===== src/rtl/rc4_sram_sequencer.sv =====
// rc4_sram_sequencer -- runs the three RC4 phases (init, key schedule,
// decrypt) in order and owns the single-port S-RAM. Each phase engine is
// started with a one-cycle pulse. The sequencer waits for that engine's level
// finish, then hands the RAM port to the next phase. A zero-latency mux
// routes the owning phase's address, data and wren to the RAM.
//
// Optional feature: define SEQ_WATCHDOG_EN to build a per-phase watchdog.
// A phase still in ARM/RUN after WDOG_CYCLES cycles sends the FSM to ERROR.
// Without the macro, error is tied low and ERROR cannot be reached.
module rc4_sram_sequencer #(
  parameter int ADDR_W      = 8,
  parameter int DATA_W      = 8,
  parameter bit AUTO_START  = 1'b1,
  parameter int WDOG_CYCLES = 65535
) (
  input  logic                clk,
  input  logic                reset_n,
  input  logic                go,
  output logic [2:0]          ph_start,
  input  logic [2:0]          ph_finish,
  input  logic [3*ADDR_W-1:0] ph_addr,
  input  logic [3*DATA_W-1:0] ph_data,
  input  logic [2:0]          ph_wren,
  output logic [ADDR_W-1:0]   s_address,
  output logic [DATA_W-1:0]   s_data,
  output logic                s_wren,
  output logic [1:0]          phase,
  output logic                busy,
  output logic                done,
  output logic                error
);

  typedef enum logic [2:0] {
    ST_IDLE, ST_START, ST_ARM, ST_RUN, ST_DONE, ST_ERROR
  } state_e;

  state_e      state_q, state_d;
  logic [1:0]  p_q, p_d;
  logic        first_q;
  logic [2:0]  ph_start_q, ph_start_d;
  logic        wdog_hit;

  // Four-entry views so the 2-bit phase index never selects out of range.
  logic [ADDR_W-1:0] addr_sl [4];
  logic [DATA_W-1:0] data_sl [4];
  logic [3:0]        wren_ext;
  logic [3:0]        fin_ext;
  logic              fin_cur;

  // Slice the flattened per-phase buses; entry 3 is an idle all-zero source.
  always_comb begin
    for (int g = 0; g < 3; g++) begin
      addr_sl[g] = ph_addr[g*ADDR_W +: ADDR_W];
      data_sl[g] = ph_data[g*DATA_W +: DATA_W];
    end
    addr_sl[3] = '0;
    data_sl[3] = '0;
  end

  assign wren_ext = {1'b0, ph_wren};
  assign fin_ext  = {1'b0, ph_finish};
  assign fin_cur  = fin_ext[p_q];

`ifdef SEQ_WATCHDOG_EN
  localparam logic [15:0] WDOG_LAST = 16'(WDOG_CYCLES - 1);

  logic [15:0] wdog_q, wdog_d;

  // Watchdog counts ARM/RUN cycles since the current phase was started.
  always_comb begin
    wdog_d = wdog_q;
    if (state_d == ST_START)
      wdog_d = '0;
    else if (state_q == ST_ARM || state_q == ST_RUN)
      wdog_d = wdog_q + 16'd1;
  end

  // Watchdog counter register.
  always_ff @(posedge clk) begin
    if (!reset_n) wdog_q <= '0;
    else          wdog_q <= wdog_d;
  end

  assign wdog_hit = (state_q == ST_ARM || state_q == ST_RUN) && (wdog_q == WDOG_LAST);
`else
  assign wdog_hit = 1'b0;
`endif

  // Next-state logic: phase sequencing, stale-finish discard, restart on go.
  // NOTE: every combinational output gets a default first, so no path can
  // leave it unassigned and infer a latch.
  always_comb begin
    state_d = state_q;
    p_d     = p_q;
    case (state_q)
      ST_IDLE: begin
        if (go || (AUTO_START && first_q)) begin
          state_d = ST_START;
          p_d     = 2'd0;
        end
      end
      ST_START: state_d = ST_ARM;
      ST_ARM: begin
        if (wdog_hit)      state_d = ST_ERROR;
        else if (!fin_cur) state_d = ST_RUN;
      end
      ST_RUN: begin
        if (wdog_hit) begin
          state_d = ST_ERROR;
        end else if (fin_cur) begin
          if (p_q == 2'd2) begin
            state_d = ST_DONE;
          end else begin
            state_d = ST_START;
            p_d     = p_q + 2'd1;
          end
        end
      end
      ST_DONE, ST_ERROR: begin
        if (go) begin
          state_d = ST_START;
          p_d     = 2'd0;
        end
      end
      default: state_d = ST_IDLE;
    endcase
    ph_start_d = (state_d == ST_START) ? (3'b001 << p_d) : 3'b000;
  end

  // State register; the start pulse is registered so it lines up with START.
  // NOTE: sequential state uses non-blocking assignments so every register
  // samples pre-edge values regardless of evaluation order.
  always_ff @(posedge clk) begin
    if (!reset_n) begin
      state_q    <= ST_IDLE;
      p_q        <= 2'd0;
      first_q    <= 1'b1;
      ph_start_q <= 3'b000;
    end else begin
      state_q    <= state_d;
      p_q        <= p_d;
      first_q    <= 1'b0;
      ph_start_q <= ph_start_d;
    end
  end

  // Outputs and RAM port mux, decoded from the registered state and phase.
  always_comb begin
    busy      = 1'b0;
    done      = 1'b0;
    error     = 1'b0;
    phase     = 2'd3;
    s_address = '0;
    s_data    = '0;
    s_wren    = 1'b0;
    case (state_q)
      ST_START, ST_ARM, ST_RUN: begin
        busy      = 1'b1;
        phase     = p_q;
        s_address = addr_sl[p_q];
        s_data    = data_sl[p_q];
        s_wren    = wren_ext[p_q];
      end
      ST_DONE: done = 1'b1;
`ifdef SEQ_WATCHDOG_EN
      ST_ERROR: error = 1'b1;
`endif
      default: ;
    endcase
  end

  assign ph_start = ph_start_q;

endmodule

===== config.mk =====
export PLATFORM = ihp-sg13g2
export DESIGN_NAME = rc4_sram_sequencer
export DESIGN_NICKNAME = d
export VERILOG_FILES = /design/src/rtl/rc4_sram_sequencer.sv
export SDC_FILE = /design/constraint.sdc
export NUM_CORES = 1
export LEC_CHECK = 0
export BUFFER_PORTS_ARGS = -buffer_cell sg13g2_buf_2
export CAP_MARGIN = 10
export CORE_ASPECT_RATIO = 0.9
export CORE_MARGIN = 20
export CORE_UTILIZATION = 35
export DETAILED_ROUTE_END_ITERATION = 10
export PLACE_DENSITY = 0.81
export SETUP_SLACK_MARGIN = 0.5
export SYNTH_ARGS = -nofsm -noshare
export SYNTH_HDL_FRONTEND = slang
export SYNTH_SLANG_ARGS = --single-unit

===== constraint.sdc =====
create_clock -name clk -period 1.18 [get_ports clk]
set_input_delay 0.177 -clock clk [delete_from_list [all_inputs] [get_ports clk]]
set_output_delay 0.177 -clock clk [all_outputs]
set_load 0.01 [all_outputs]

Word-level counts from Yosys, hierarchy flattened:

Cells that the tools add are included.

* bits of input ports: 57
* latch bits: 0
* logic and storage cells: 49
* RAM bits: 0
* register bits: 9
* memory bits (read-only): 0
* memories: 0

* mux-type cells: 28
* divide/modulo/power cells: 0
* reductions and logical operators: 5
* shift operators: 1
* multiply operators: 0
* eq/ne operators: 7
* add/sub/neg operators: 1
* bitwise logic cells: 1
* magnitude comparators: 2

Operators by type and width (number)
* $mux W8: 6
* $bmux W8 S2: 2
* $mux W3: 5
* $pmux W3 S5: 1
* $mux W2: 5
* $eq A3 B1 Y1 const B: 2
* $eq A3 B2 Y1 const B: 2
* $eq A3 B3 Y1 const B: 2
* $mux W1: 6
* $pmux W2 S3: 1
* $bmux W1 S2: 2
* $ge A3 B3 Y1 const B: 1
* $logic_not A3 Y1: 1
* $lt A2 B3 Y1 const B: 1
* $not A2 Y3: 1
* $reduce_or A3 Y1: 1
* $shl A1 B2 Y3 const A: 1
* $add A2 B1 Y2 const B: 1
* $eq A2 B2 Y1 const B: 1
* $reduce_and A2 Y1: 1
* $reduce_or A2 Y1: 1
* $logic_or A1 B1 Y1: 1

Longest topological paths before layout:

Gate-level depths: netlist (run 1).

* word-level depth: 6
* gate-level depth with buffers: 5
* gate-level depth less buffers: 4

Worst setup path after synthesis (run 1):

No wires, ideal clock.

* path kind: flip-flop to output port
* start: register p_q[0]
* end: output port s_address[0]
* cell stages (with the launch flop): 6
* arrival: 0.775 ns
* slack: 0.228 ns
* cell sequence: dfrbpq_1 > inv_1 > nor2_2 > buf_2 > a22oi_1 > nor2_1

* longest elaborated chain between the ends: 5

RTL lines
* start: declaration: RTL line 38 `logic [1:0] p_q, p_d;`
* start signal: assignment: RTL line 141 `p_q <= p_d;`
* $not A2 Y3 (not written as such): RTL line 160 `s_address = addr_sl[p_q];`
* $bmux W8 S2: RTL line 160
* $mux W8 (not written as such) (2 in series): RTL line 160
* $mux W8: RTL line 156 `case (state_q)`
* end: declaration: RTL line 24 `output logic [ADDR_W-1:0] s_address,`

Every way passes these cells. The select of a mux whose other input is x is not followed.

Worst setup path in the final report (run 1):

* start: register p_q[1]
* end: output port s_address[6]

The elaborated chain is that of the path after synthesis.

==> metrics.md, run 1 <==
| Metric | Value |
|---|---|
| H-tree depth | `1` |
| DRC Markers | `0` |
| Initial antenna violation count | `0` |
| Nets@finish | `292` |
| Core Area | `4350 µm²` |
| Worst-skew pair later-pin latency | `0.17 ns` |
| Total gr overflow | `0` |
| CTS max path bufs | `2` |
| First-pass GRT wire length | `8880 µm` |
| WL/cell | `26.5 µm` |
| Delay of the slowest cell on the worst path | `0.25 ns` |
| Worst endpoint required time | `1.00 ns` |
| Post-DP HPWL | `4640 µm` |
| Slew headroom | `92.8%` |
| Syn_area_per_cell | `13.7 µm²` |
| P_int | `0.000820 W` |
| Clk pwr share | `14.9%` |
| Area delta synth->final | `77.1%` |
| Fin crit period | `1.12 ns` |
| Slowest cell on the critical path | `dfrbpq_2` |
| Commonest non-fill, non-tap cell in the layout | `buf_2` |
| Setup Skew | `0.00609 ns` |
| Die Ht | `105 µm` |
| Tapcells inserted | `0` |
| Crit path kind | `reg -> out` |
| Post-route setup TNS | `0 ns` |
| Worst path arrival time | `0.95 ns` |
| Post-synthesis sequential area ratio | `26.6%` |
| Final setup violation count | `0` |
| Routed Antenna Nets | `0` |
| CTS tree | `done` |
| Most frequent cells in the layout | `buf_2 (86), mux2_1 (21), a22oi_1 (19)` |
| Die area | `11800 µm²` |
| Placed insts | `211` |
| Initial Util | `38.0%` |
| Gate power share | `46.4%` |
| Global Route Usage Sum | `6.99%` |
| Yosys warning total | `1` |
| Fin worst setup slack | `0.0574 ns` |
| Final WL | `6210 µm` |
| Pre-CTS setup slack | `0.116 ns` |
| Die width | `113 µm` |
| Tot Pwr | `0.00116 W` |
| Clock Tree Root | `buf_4` |
| Total CTS buffers | `3` |
| PortBufs | `80` |
| Post-Synthesis Cell Area | `1660 µm²` |
| Clk sinks | `9` |
| Number of synthesized register bits | `9` |
| Clock-pin slew on the worst setup and hold paths | `0.04 ns` |
| # IOs | `82` |
| Switching part of the total power | `29.0%` |
| CP endpoint kind | `output port` |
| # diodes | `0` |
| Max-cap viol count | `0` |
| GPL Wtd Cong | `0.623` |
| Cell row count | `16` |
| VDD IR max | `4.08 mV` |
| Syn Inst Count | `121` |
| Synth unique cells | `26` |
| Worst reg2reg setup slack | `0.15 ns` |
| Hold Crit Class | `in -> reg` |
| Net Sw Power | `0.000336 W` |
| Final Hold Viols | `0` |
| Share of layout cells above drive strength 1 | `57.3%` |
| Sequential share of power | `38.7%` |
| CP Launch Type | `flip-flop` |
| Non-filler instance count after layout | `234` |
| Fmax | `0.891 GHz` |
| DR vias | `1233` |
| Pwr Density | `394 nW/µm²` |
| Pins over their fanout limit | `0` |
| Pleak | `114 nW` |
| Period utilization | `95.1%` |
| Worst-Margin Slew | `0.180 ns` |
| Status | `completed` |
| Initial DRC Count | `49` |
| Slew Limit Fails | `0` |
| Pin count of the biggest net entering global routing | `9` |
| Max FO, Critical Path | `8` |
| Critical path, cell by cell | `buf_8, mux2_1, a22oi_1, nor2_2, buf_2` |
| Vias/cell | `5.27` |
| Vias in the first global route | `1285` |
| 1st-pass router iterations | `4` |
| RSZ-0062 raised after global routing | `yes` |
==> critical path, delay by kind of cell (launching register included) <==
family / cells / cell delay (ns)
AO/OA/AOI/OAI: 1 / 0.11
flip-flops: 1 / 0.25
buffers and inverters: 2 / 0.20
multiplexers: 1 / 0.16
AND/OR/NAND/NOR: 1 / 0.05
==> state kept, by name (all words and copies together), names as in the netlist <==
| register | cells |
|---|---|
| first_q | 1 |
| p_q | 2 |
| state_q | 3 |
| ph_start | 3 |
==> power by group through the flow <==
stage | Combinational [W] | Sequential, W | Clock (W)
2_1_floorplan | 0.000239 | 0.000457 | 0
3_3_place_gp | 0.000400 | 0.000459 | 0
3_5_place_dp | 0.000404 | 0.000459 | 0
4_1_cts | 0.000497 | 0.000448 | 0.000173
5_1_grt | 0.000576 | 0.000448 | 0.000189
6_report | 0.000536 | 0.000447 | 0.000172
==> per-layer routing <==
| metal | vias up | wire (µm) | global-route usage, % | part of all wire (%) |
|---|---|---|---|---|
| Metal4 | 0 | 119 | 0 | 1.9 |
| Metal2 | 548 | 3090 | 16.4 | 50 |
| Metal3 | 22 | 3000 | 12.1 | 48 |
| Metal1 | 663 | - | - | - |
| Metal5 | - | 0 | 0 | 0 |
==> metrics by stage <==
stage	cell area (µm²)	hold WS [ns]	utilization, %
after CTS	2840	0.184	65.3
after global routing	2930	0.204	67.4
after global placement	2530	0.363	58.2
after detailed placement	2530	0.361	58.2
final	2930	0.196	67.4
after floorplan	1860	0.271	-
==> cell families after synthesis <==
logic type             synth area share (%)
DFF                                    26.6
muxes                                  23.0
and+or+nand+nor                        23.8
buffers and inverters                  7.12
AOI/OAI and AO/OA                      18.6
other                                 0.877
==> area by class of cell <==
cell class | instances | area (µm²)
Fill cell | 222 | 1420
Multi-Input combinational cell | 95 | 1160
Timing Repair Buffer | 110 | 1150
Sequential cell | 9 | 450
Tie cell | 10 | 72.6
Inverter | 6 | 52.6
Clock buffer | 3 | 43.5
Clock inverter | 1 | 5.44
==> path summary, 6_finish.rpt <==
| kind | from | endpoint | cells past startpoint |
|---|---|---|---|
| max | p_q[1] | s_address[6] | 5 |
| min | reset_n | first_q | 2 |
| max reg2reg | p_q[1] | state_q[0] | 6 |
| min reg2reg | state_q[2] | state_q[2] | 3 |
==> cells in the mapped netlist <==
cell	n	area, µm²
a22oi_1	19	206
nand2_1	4	29.0
inv_1	5	27.2
nor4_2	1	21.8
buf_4	1	14.5
inv_2	1	7.26
dfrbpq_1	9	441
a21o_1	1	12.7
nor2b_1	1	9.07
and2_1	2	18.1
nand2b_1	2	18.1
a221oi_1	3	43.5
nor2_1	25	181
a21oi_1	5	45.4
and4_1	1	14.5
tielo	1	7.26
nor2_2	1	10.9
mux2_1	21	381
buf_2	6	54.4
tiehi	1	7.26
nor3_1	4	36.3
buf_1	2	14.5
nand4_1	1	10.9
or2_1	1	9.07
nand3b_1	2	25.4
nand3_1	1	9.07
==> repair_timing <==
item,CTS,global route
pin swaps,32,12
setup buffers,14,5
hold buffers,0,0
gates resized for setup,27,10
setup endpoints to repair,29,29
Note: power is estimated with default switching activity, not from simulation.
==> inputs of run 2 (changes only) <==
--- a/config.mk
+++ b/config.mk
@@ -8,7 +8,7 @@
 export BUFFER_PORTS_ARGS = -buffer_cell sg13g2_buf_2
 export CAP_MARGIN = 10
 export CORE_ASPECT_RATIO = 0.9
-export CORE_MARGIN = 20
+export CORE_MARGIN = 18
 export CORE_UTILIZATION = 35
 export DETAILED_ROUTE_END_ITERATION = 10
 export PLACE_DENSITY = 0.81
==> constraint.sdc (replaced) <==
create_clock -name clk -period 1.4 [get_ports clk]
set_input_delay 0.21 -clock clk [delete_from_list [all_inputs] [get_ports clk]]
set_output_delay 0.21 -clock clk [all_outputs]
set_load 0.01 [all_outputs]
==> metrics.md, run 2 (synthesis gave the netlist of run 1 again) <==
| Metric | Value |
|---|---|
| Final setup violation count | `0` |
| PortBufs | `80` |
| Clk sinks | `9` |
| Die area | `11000 µm²` |
| CP endpoint kind | `output port` |
| Total gr overflow | `0` |
| Hold Crit Start | `reset_n` |
| GPL Wtd Cong | `0.584` |
| Placed insts | `209` |
| Total CTS buffers | `3` |
| Final Hold Viols | `0` |
| Fillers | `278` |
| DR vias | `1232` |
| Setup Skew | `0.000433 ns` |
| Hold Crit Class | `in -> reg` |
| # diodes | `0` |
| Slew headroom | `90.8%` |
| Non-filler instance count after layout | `234` |
| Initial Util | `35.8%` |
| H-tree depth | `1` |
| First-pass GRT wire length | `8290 µm` |
| Slew Limit Fails | `0` |
| Design Area, Final | `2810 µm²` |
| Worst endpoint required time | `1.19 ns` |
| Sequential share of power | `40.7%` |
| Worst path arrival time | `0.92 ns` |
| Nets@finish | `292` |
| Die width | `109 µm` |
| CTS max path bufs | `2` |
| Pwr Density | `330 nW/µm²` |
| Most frequent cells in the layout | `buf_2 (84), mux2_1 (21), a22oi_1 (19)` |
| DRC Markers | `0` |
| Clk pwr share | `16.1%` |
| Worst reg2reg path depth | `5` |
| Initial DRC Count | `116` |
| Commonest non-fill, non-tap cell in the layout | `buf_2` |
| CTS tree | `done` |
| Initial antenna violation count | `0` |
| Max-cap viol count | `0` |
| Vias/cell | `5.26` |
| Pins over their fanout limit | `0` |
| Fin crit period | `1.13 ns` |
| Placed cell area | `2460 µm²` |
| Area delta synth->final | `69.3%` |
| Global Route Usage Sum | `6.84%` |
| Pin count of the biggest net entering global routing | `9` |
| Clock Tree Root | `buf_4` |
| Max FO, Critical Path | `5` |
| VDD IR max | `3.30 mV` |
| Post-DP HPWL | `4510 µm` |
| RSZ-0062 raised after global routing | `yes` |
| WL/cell | `24.6 µm` |
| Tapcells inserted | `0` |
| Net Sw Power | `0.000267 W` |
| Final WL | `5760 µm` |
| Pleak | `132 nW` |
| Worst Hold Path EP | `first_q` |
| Post-route setup TNS | `0 ns` |
| Hold Path Cell Cnt | `2` |
| Switching part of the total power | `28.9%` |
| Status | `completed` |
| Layout Utilization | `60.6%` |
| Fmax | `0.884 GHz` |
| Gate power share | `43.2%` |
| Hold_buf cts | `0` |
| Vias in the first global route | `1241` |
| Die Ht | `101 µm` |
| Cell row count | `17` |
| Share of layout cells above drive strength 1 | `51.7%` |
| CP Launch Type | `flip-flop` |
| Crit path kind | `reg -> out` |
| Worst r2r src | `state_q[2]` |
| # IOs | `82` |
| 1st-pass router iterations | `4` |
| Routed Antenna Nets | `0` |
| Reg-to-Reg End | `p_q[0]` |
| Worst-Margin Slew | `0.231 ns` |
| Worst-skew pair later-pin latency | `0.17 ns` |
| P_int | `0.000659 W` |
| Clock-pin slew on the worst setup and hold paths | `0.04 ns` |
| Core Area | `4630 µm²` |
| Worst reg2reg setup slack | `0.36 ns` |
| Period utilization | `80.8%` |
[run 2: power groups by stage]
stage	logic, W	registers (W)	clock network (W)
finish	0.000400	0.000377	0.000149
global route	0.000430	0.000378	0.000170
CTS	0.000369	0.000375	0.000153
detailed placement	0.000322	0.000383	0
global placement	0.000318	0.000383	0
floorplan	0.000174	0.000382	0
[run 2: per-stage QoR]
step / worst slack (ns) / power [W] / hold WS, ns
2_1_floorplan: 0.495 / 0.000556 / 0.304
3_3_place_gp: 0.257 / 0.000701 / 0.354
3_5_place_dp: 0.240 / 0.000705 / 0.348
4_1_cts: 0.261 / 0.000897 / 0.211
5_1_grt: 0.198 / 0.000978 / 0.217
6_report: 0.268 / 0.000926 / 0.217
[run 2: area by class of cell]
| type | instances | area [µm²] | share of cell area (%) |
|---|---|---|---|
| tie cells | 10 | 72.6 | 2.59 |
| clock inverters | 1 | 5.44 | 0.194 |
| flip-flops and latches | 9 | 448 | 16.0 |
| repair buffers | 110 | 1050 | 37.5 |
| inverters | 6 | 41.7 | 1.49 |
| multi-input cells | 95 | 1140 | 40.7 |
| clock buffers | 3 | 43.5 | 1.55 |
[run 2: what timing repair did]
item,4_1_cts,5_1_grt
setup buffers,12,9
pin swaps,22,17
resized for setup,24,7
setup endpoints to repair,29,29
[run 2: layer usage]
metal	track usage (%)	vias up	wire, µm
Metal2	20.0	526	3520
Metal5	0	-	0
Metal4	0.392	0	258
Metal3	8.66	48	1980
Metal1	-	658	-
[run 2: how the worst max path moves through the flow]
| stage | slack (ns) | startpoint | end | cells past startpoint |
|---|---|---|---|---|
| 2_1_floorplan | 0.50 | p_q[1] | s_address[0] | 5 |
| 6_report | 0.27 | p_q[1] | s_data[6] | 6 |
| 3_5_place_dp | 0.24 | p_q[1] | s_address[4] | 5 |
| 3_3_place_gp | 0.26 | p_q[1] | s_address[0] | 5 |
| 4_1_cts | 0.26 | p_q[1] | s_data[3] | 6 |
| 5_1_grt | 0.20 | p_q[1] | s_wren | 6 |
[run 2: worst max-delay path: stages (launching register included)]
cell      delay, ns
dfrbpq_2       0.21
buf_8          0.08
buf_1          0.07
mux2_1         0.17
a22oi_1        0.09
nor2_2         0.04
buf_2          0.08
==> inputs of run 3 (changes only) <==
==> constraint.sdc (replaced) <==
create_clock -name clk -period 1.1 [get_ports clk]
set_input_delay 0.165 -clock clk [delete_from_list [all_inputs] [get_ports clk]]
set_output_delay 0.165 -clock clk [all_outputs]
set_load 0.01 [all_outputs]
==> metrics.md, run 3 (synthesis gave the netlist of run 1 again) <==
| Metric | Value |
|---|---|
| Worst-skew pair later-pin latency | `0.17 ns` |
| Pleak | `122 nW` |
| Final Hold Viols | `0` |
| 1st-pass router iterations | `4` |
| Worst reg2reg setup slack | `0.05 ns` |
| Clock-pin slew on the worst setup and hold paths | `0.04 ns` |
| Total gr overflow | `0` |
| Global Route Usage Sum | `7.12%` |
| Commonest non-fill, non-tap cell in the layout | `buf_2` |
| Core Area | `4630 µm²` |
| First-pass GRT wire length | `8970 µm` |
| CTS max path bufs | `2` |
| Pwr Density | `412 nW/µm²` |
| Reg-to-Reg End | `ph_start[0]` |
| WL/cell | `24.0 µm` |
| Final WL | `5930 µm` |
| Final setup violation count | `11` |
| Max-cap viol count | `0` |
| Crit path kind | `reg -> out` |
| Die area | `11000 µm²` |
| Fin worst setup slack | `-0.0242 ns` |
| Clk sinks | `9` |
| Delay of the slowest cell on the worst path | `0.22 ns` |
| Fin crit period | `1.12 ns` |
| Total CTS buffers | `3` |
| GPL Wtd Cong | `0.589` |
| Pins over their fanout limit | `0` |
| Initial Util | `35.8%` |
| Worst reg2reg path depth | `8` |
| Period utilization | `102%` |
| Hold_buf cts | `0` |
| WP buf/inv | `3` |
| Pin count of the biggest net entering global routing | `9` |
| Initial DRC Count | `136` |
| DRC Markers | `0` |
| Worst path arrival time | `0.96 ns` |
| RSZ-0062 raised after global routing | `yes` |
| Post-DP HPWL | `4490 µm` |
| Routed Antenna Nets | `0` |
| Status | `finished with violations` |
| Non-filler instance count after layout | `247` |
| VDD IR max | `3.07 mV` |
| Die Ht | `101 µm` |
| Cell row count | `17` |
| Vias/cell | `5.31` |
| Hold Path Cell Cnt | `2` |
| Critical path, cell by cell | `buf_1, buf_8, mux2_1, a22oi_1, nor2_1, buf_2` |
| Share of layout cells above drive strength 1 | `54.7%` |
| Setup Skew | `0.00184 ns` |
| Slew Limit Fails | `0` |
| Slowest cell on the critical path | `dfrbpq_2` |
| Worst r2r src | `state_q[1]` |
| Worst endpoint required time | `0.94 ns` |
| Slew headroom | `93.2%` |
| Failing checks | `setup timing` |
| Vias in the first global route | `1351` |
| Nets@finish | `305` |
| Most frequent cells in the layout | `buf_2 (87), buf_1 (25), mux2_1 (21)` |
| Post-route setup TNS | `-0.0849 ns` |
| H-tree depth | `1` |
| Clock Tree Root | `buf_4` |
| Fmax | `0.889 GHz` |
| CP top delay family | `buffers and inverters` |
| Worst Hold Path EP | `first_q` |
| DR vias | `1312` |
| CP Launch Type | `flip-flop` |
| CP Launch Point | `p_q[1]` |
| Initial antenna violation count | `0` |
| CTS tree | `done` |
| Max FO, Critical Path | `8` |
| Placed insts | `212` |
| PortBufs | `80` |
| # diodes | `0` |
| Hold Crit Class | `in -> reg` |
| CP endpoint kind | `output port` |
| Worst-Margin Slew | `0.171 ns` |
| Tapcells inserted | `0` |
| # IOs | `82` |
| Fillers | `261` |
| Die width | `109 µm` |
| Area delta synth->final | `83.2%` |
| Hold Crit Start | `reset_n` |
run 3: layer usage:
layer	track usage, %	up-vias	routed length, µm	part of all wire [%]
Metal5	0	-	1	0.017
Metal4	0.566	2	298	5.0
Metal3	9.17	55	2110	36
Metal2	20.4	568	3520	59
Metal1	-	687	-	-
run 3: worst register-to-register path: stages (launching register included):
cell      delay (ns)
dfrbpq_2        0.21
buf_8           0.08
buf_16          0.06
nand3b_1        0.08
buf_4           0.09
nor2_2          0.08
a22oi_1         0.14
buf_1           0.11
nor3_2          0.07
run 3: through the flow:
| stage | area [µm²] | total power [W] | worst slack, ns | hold WS (ns) | utilization (%) |
|---|---|---|---|---|---|
| after floorplan | 1860 | 0.000747 | 0.254 | 0.259 | - |
| after global placement | 2530 | 0.000925 | 0.0839 | 0.349 | 54.7 |
| after detailed placement | 2530 | 0.000931 | 0.0509 | 0.355 | 54.7 |
| after CTS | 2890 | 0.00120 | -0.0116 | 0.178 | 62.4 |
| after global routing | 3040 | 0.00132 | -0.105 | 0.202 | 65.6 |
| final | 3040 | 0.00125 | -0.0242 | 0.196 | 65.6 |
run 3: how the worst max path moves through the flow:
stage               cells after the start           end
global route                            6  s_address[1]
floorplan                               5  s_address[0]
detailed placement                      5  s_address[1]
global placement                        5  s_address[3]
CTS                                     5  s_address[1]
finish                                  6     s_data[2]
run 3: area by class of cell:
cell class	count	area, µm²	share of cell area (%)
sequential	9	450	14.8
timing repair buffer	123	1220	40.3
tie	10	72.6	2.39
inverter	6	59.9	1.97
clock inverter	1	5.44	0.179
multi-input combinational	95	1180	38.9
clock buffer	3	43.5	1.43
run 3: report_power, final:
part / switching, W / internal, W
clock: 0.0000780 / 0.000103
combinational: 0.000271 / 0.000317
sequential: 0.00000936 / 0.000472
run 3: timing repair:
item,CTS,global route
cloned,0,0
setup buffers,22,9
resized for setup,29,9
setup endpoints to repair,29,32
pin swaps,17,14
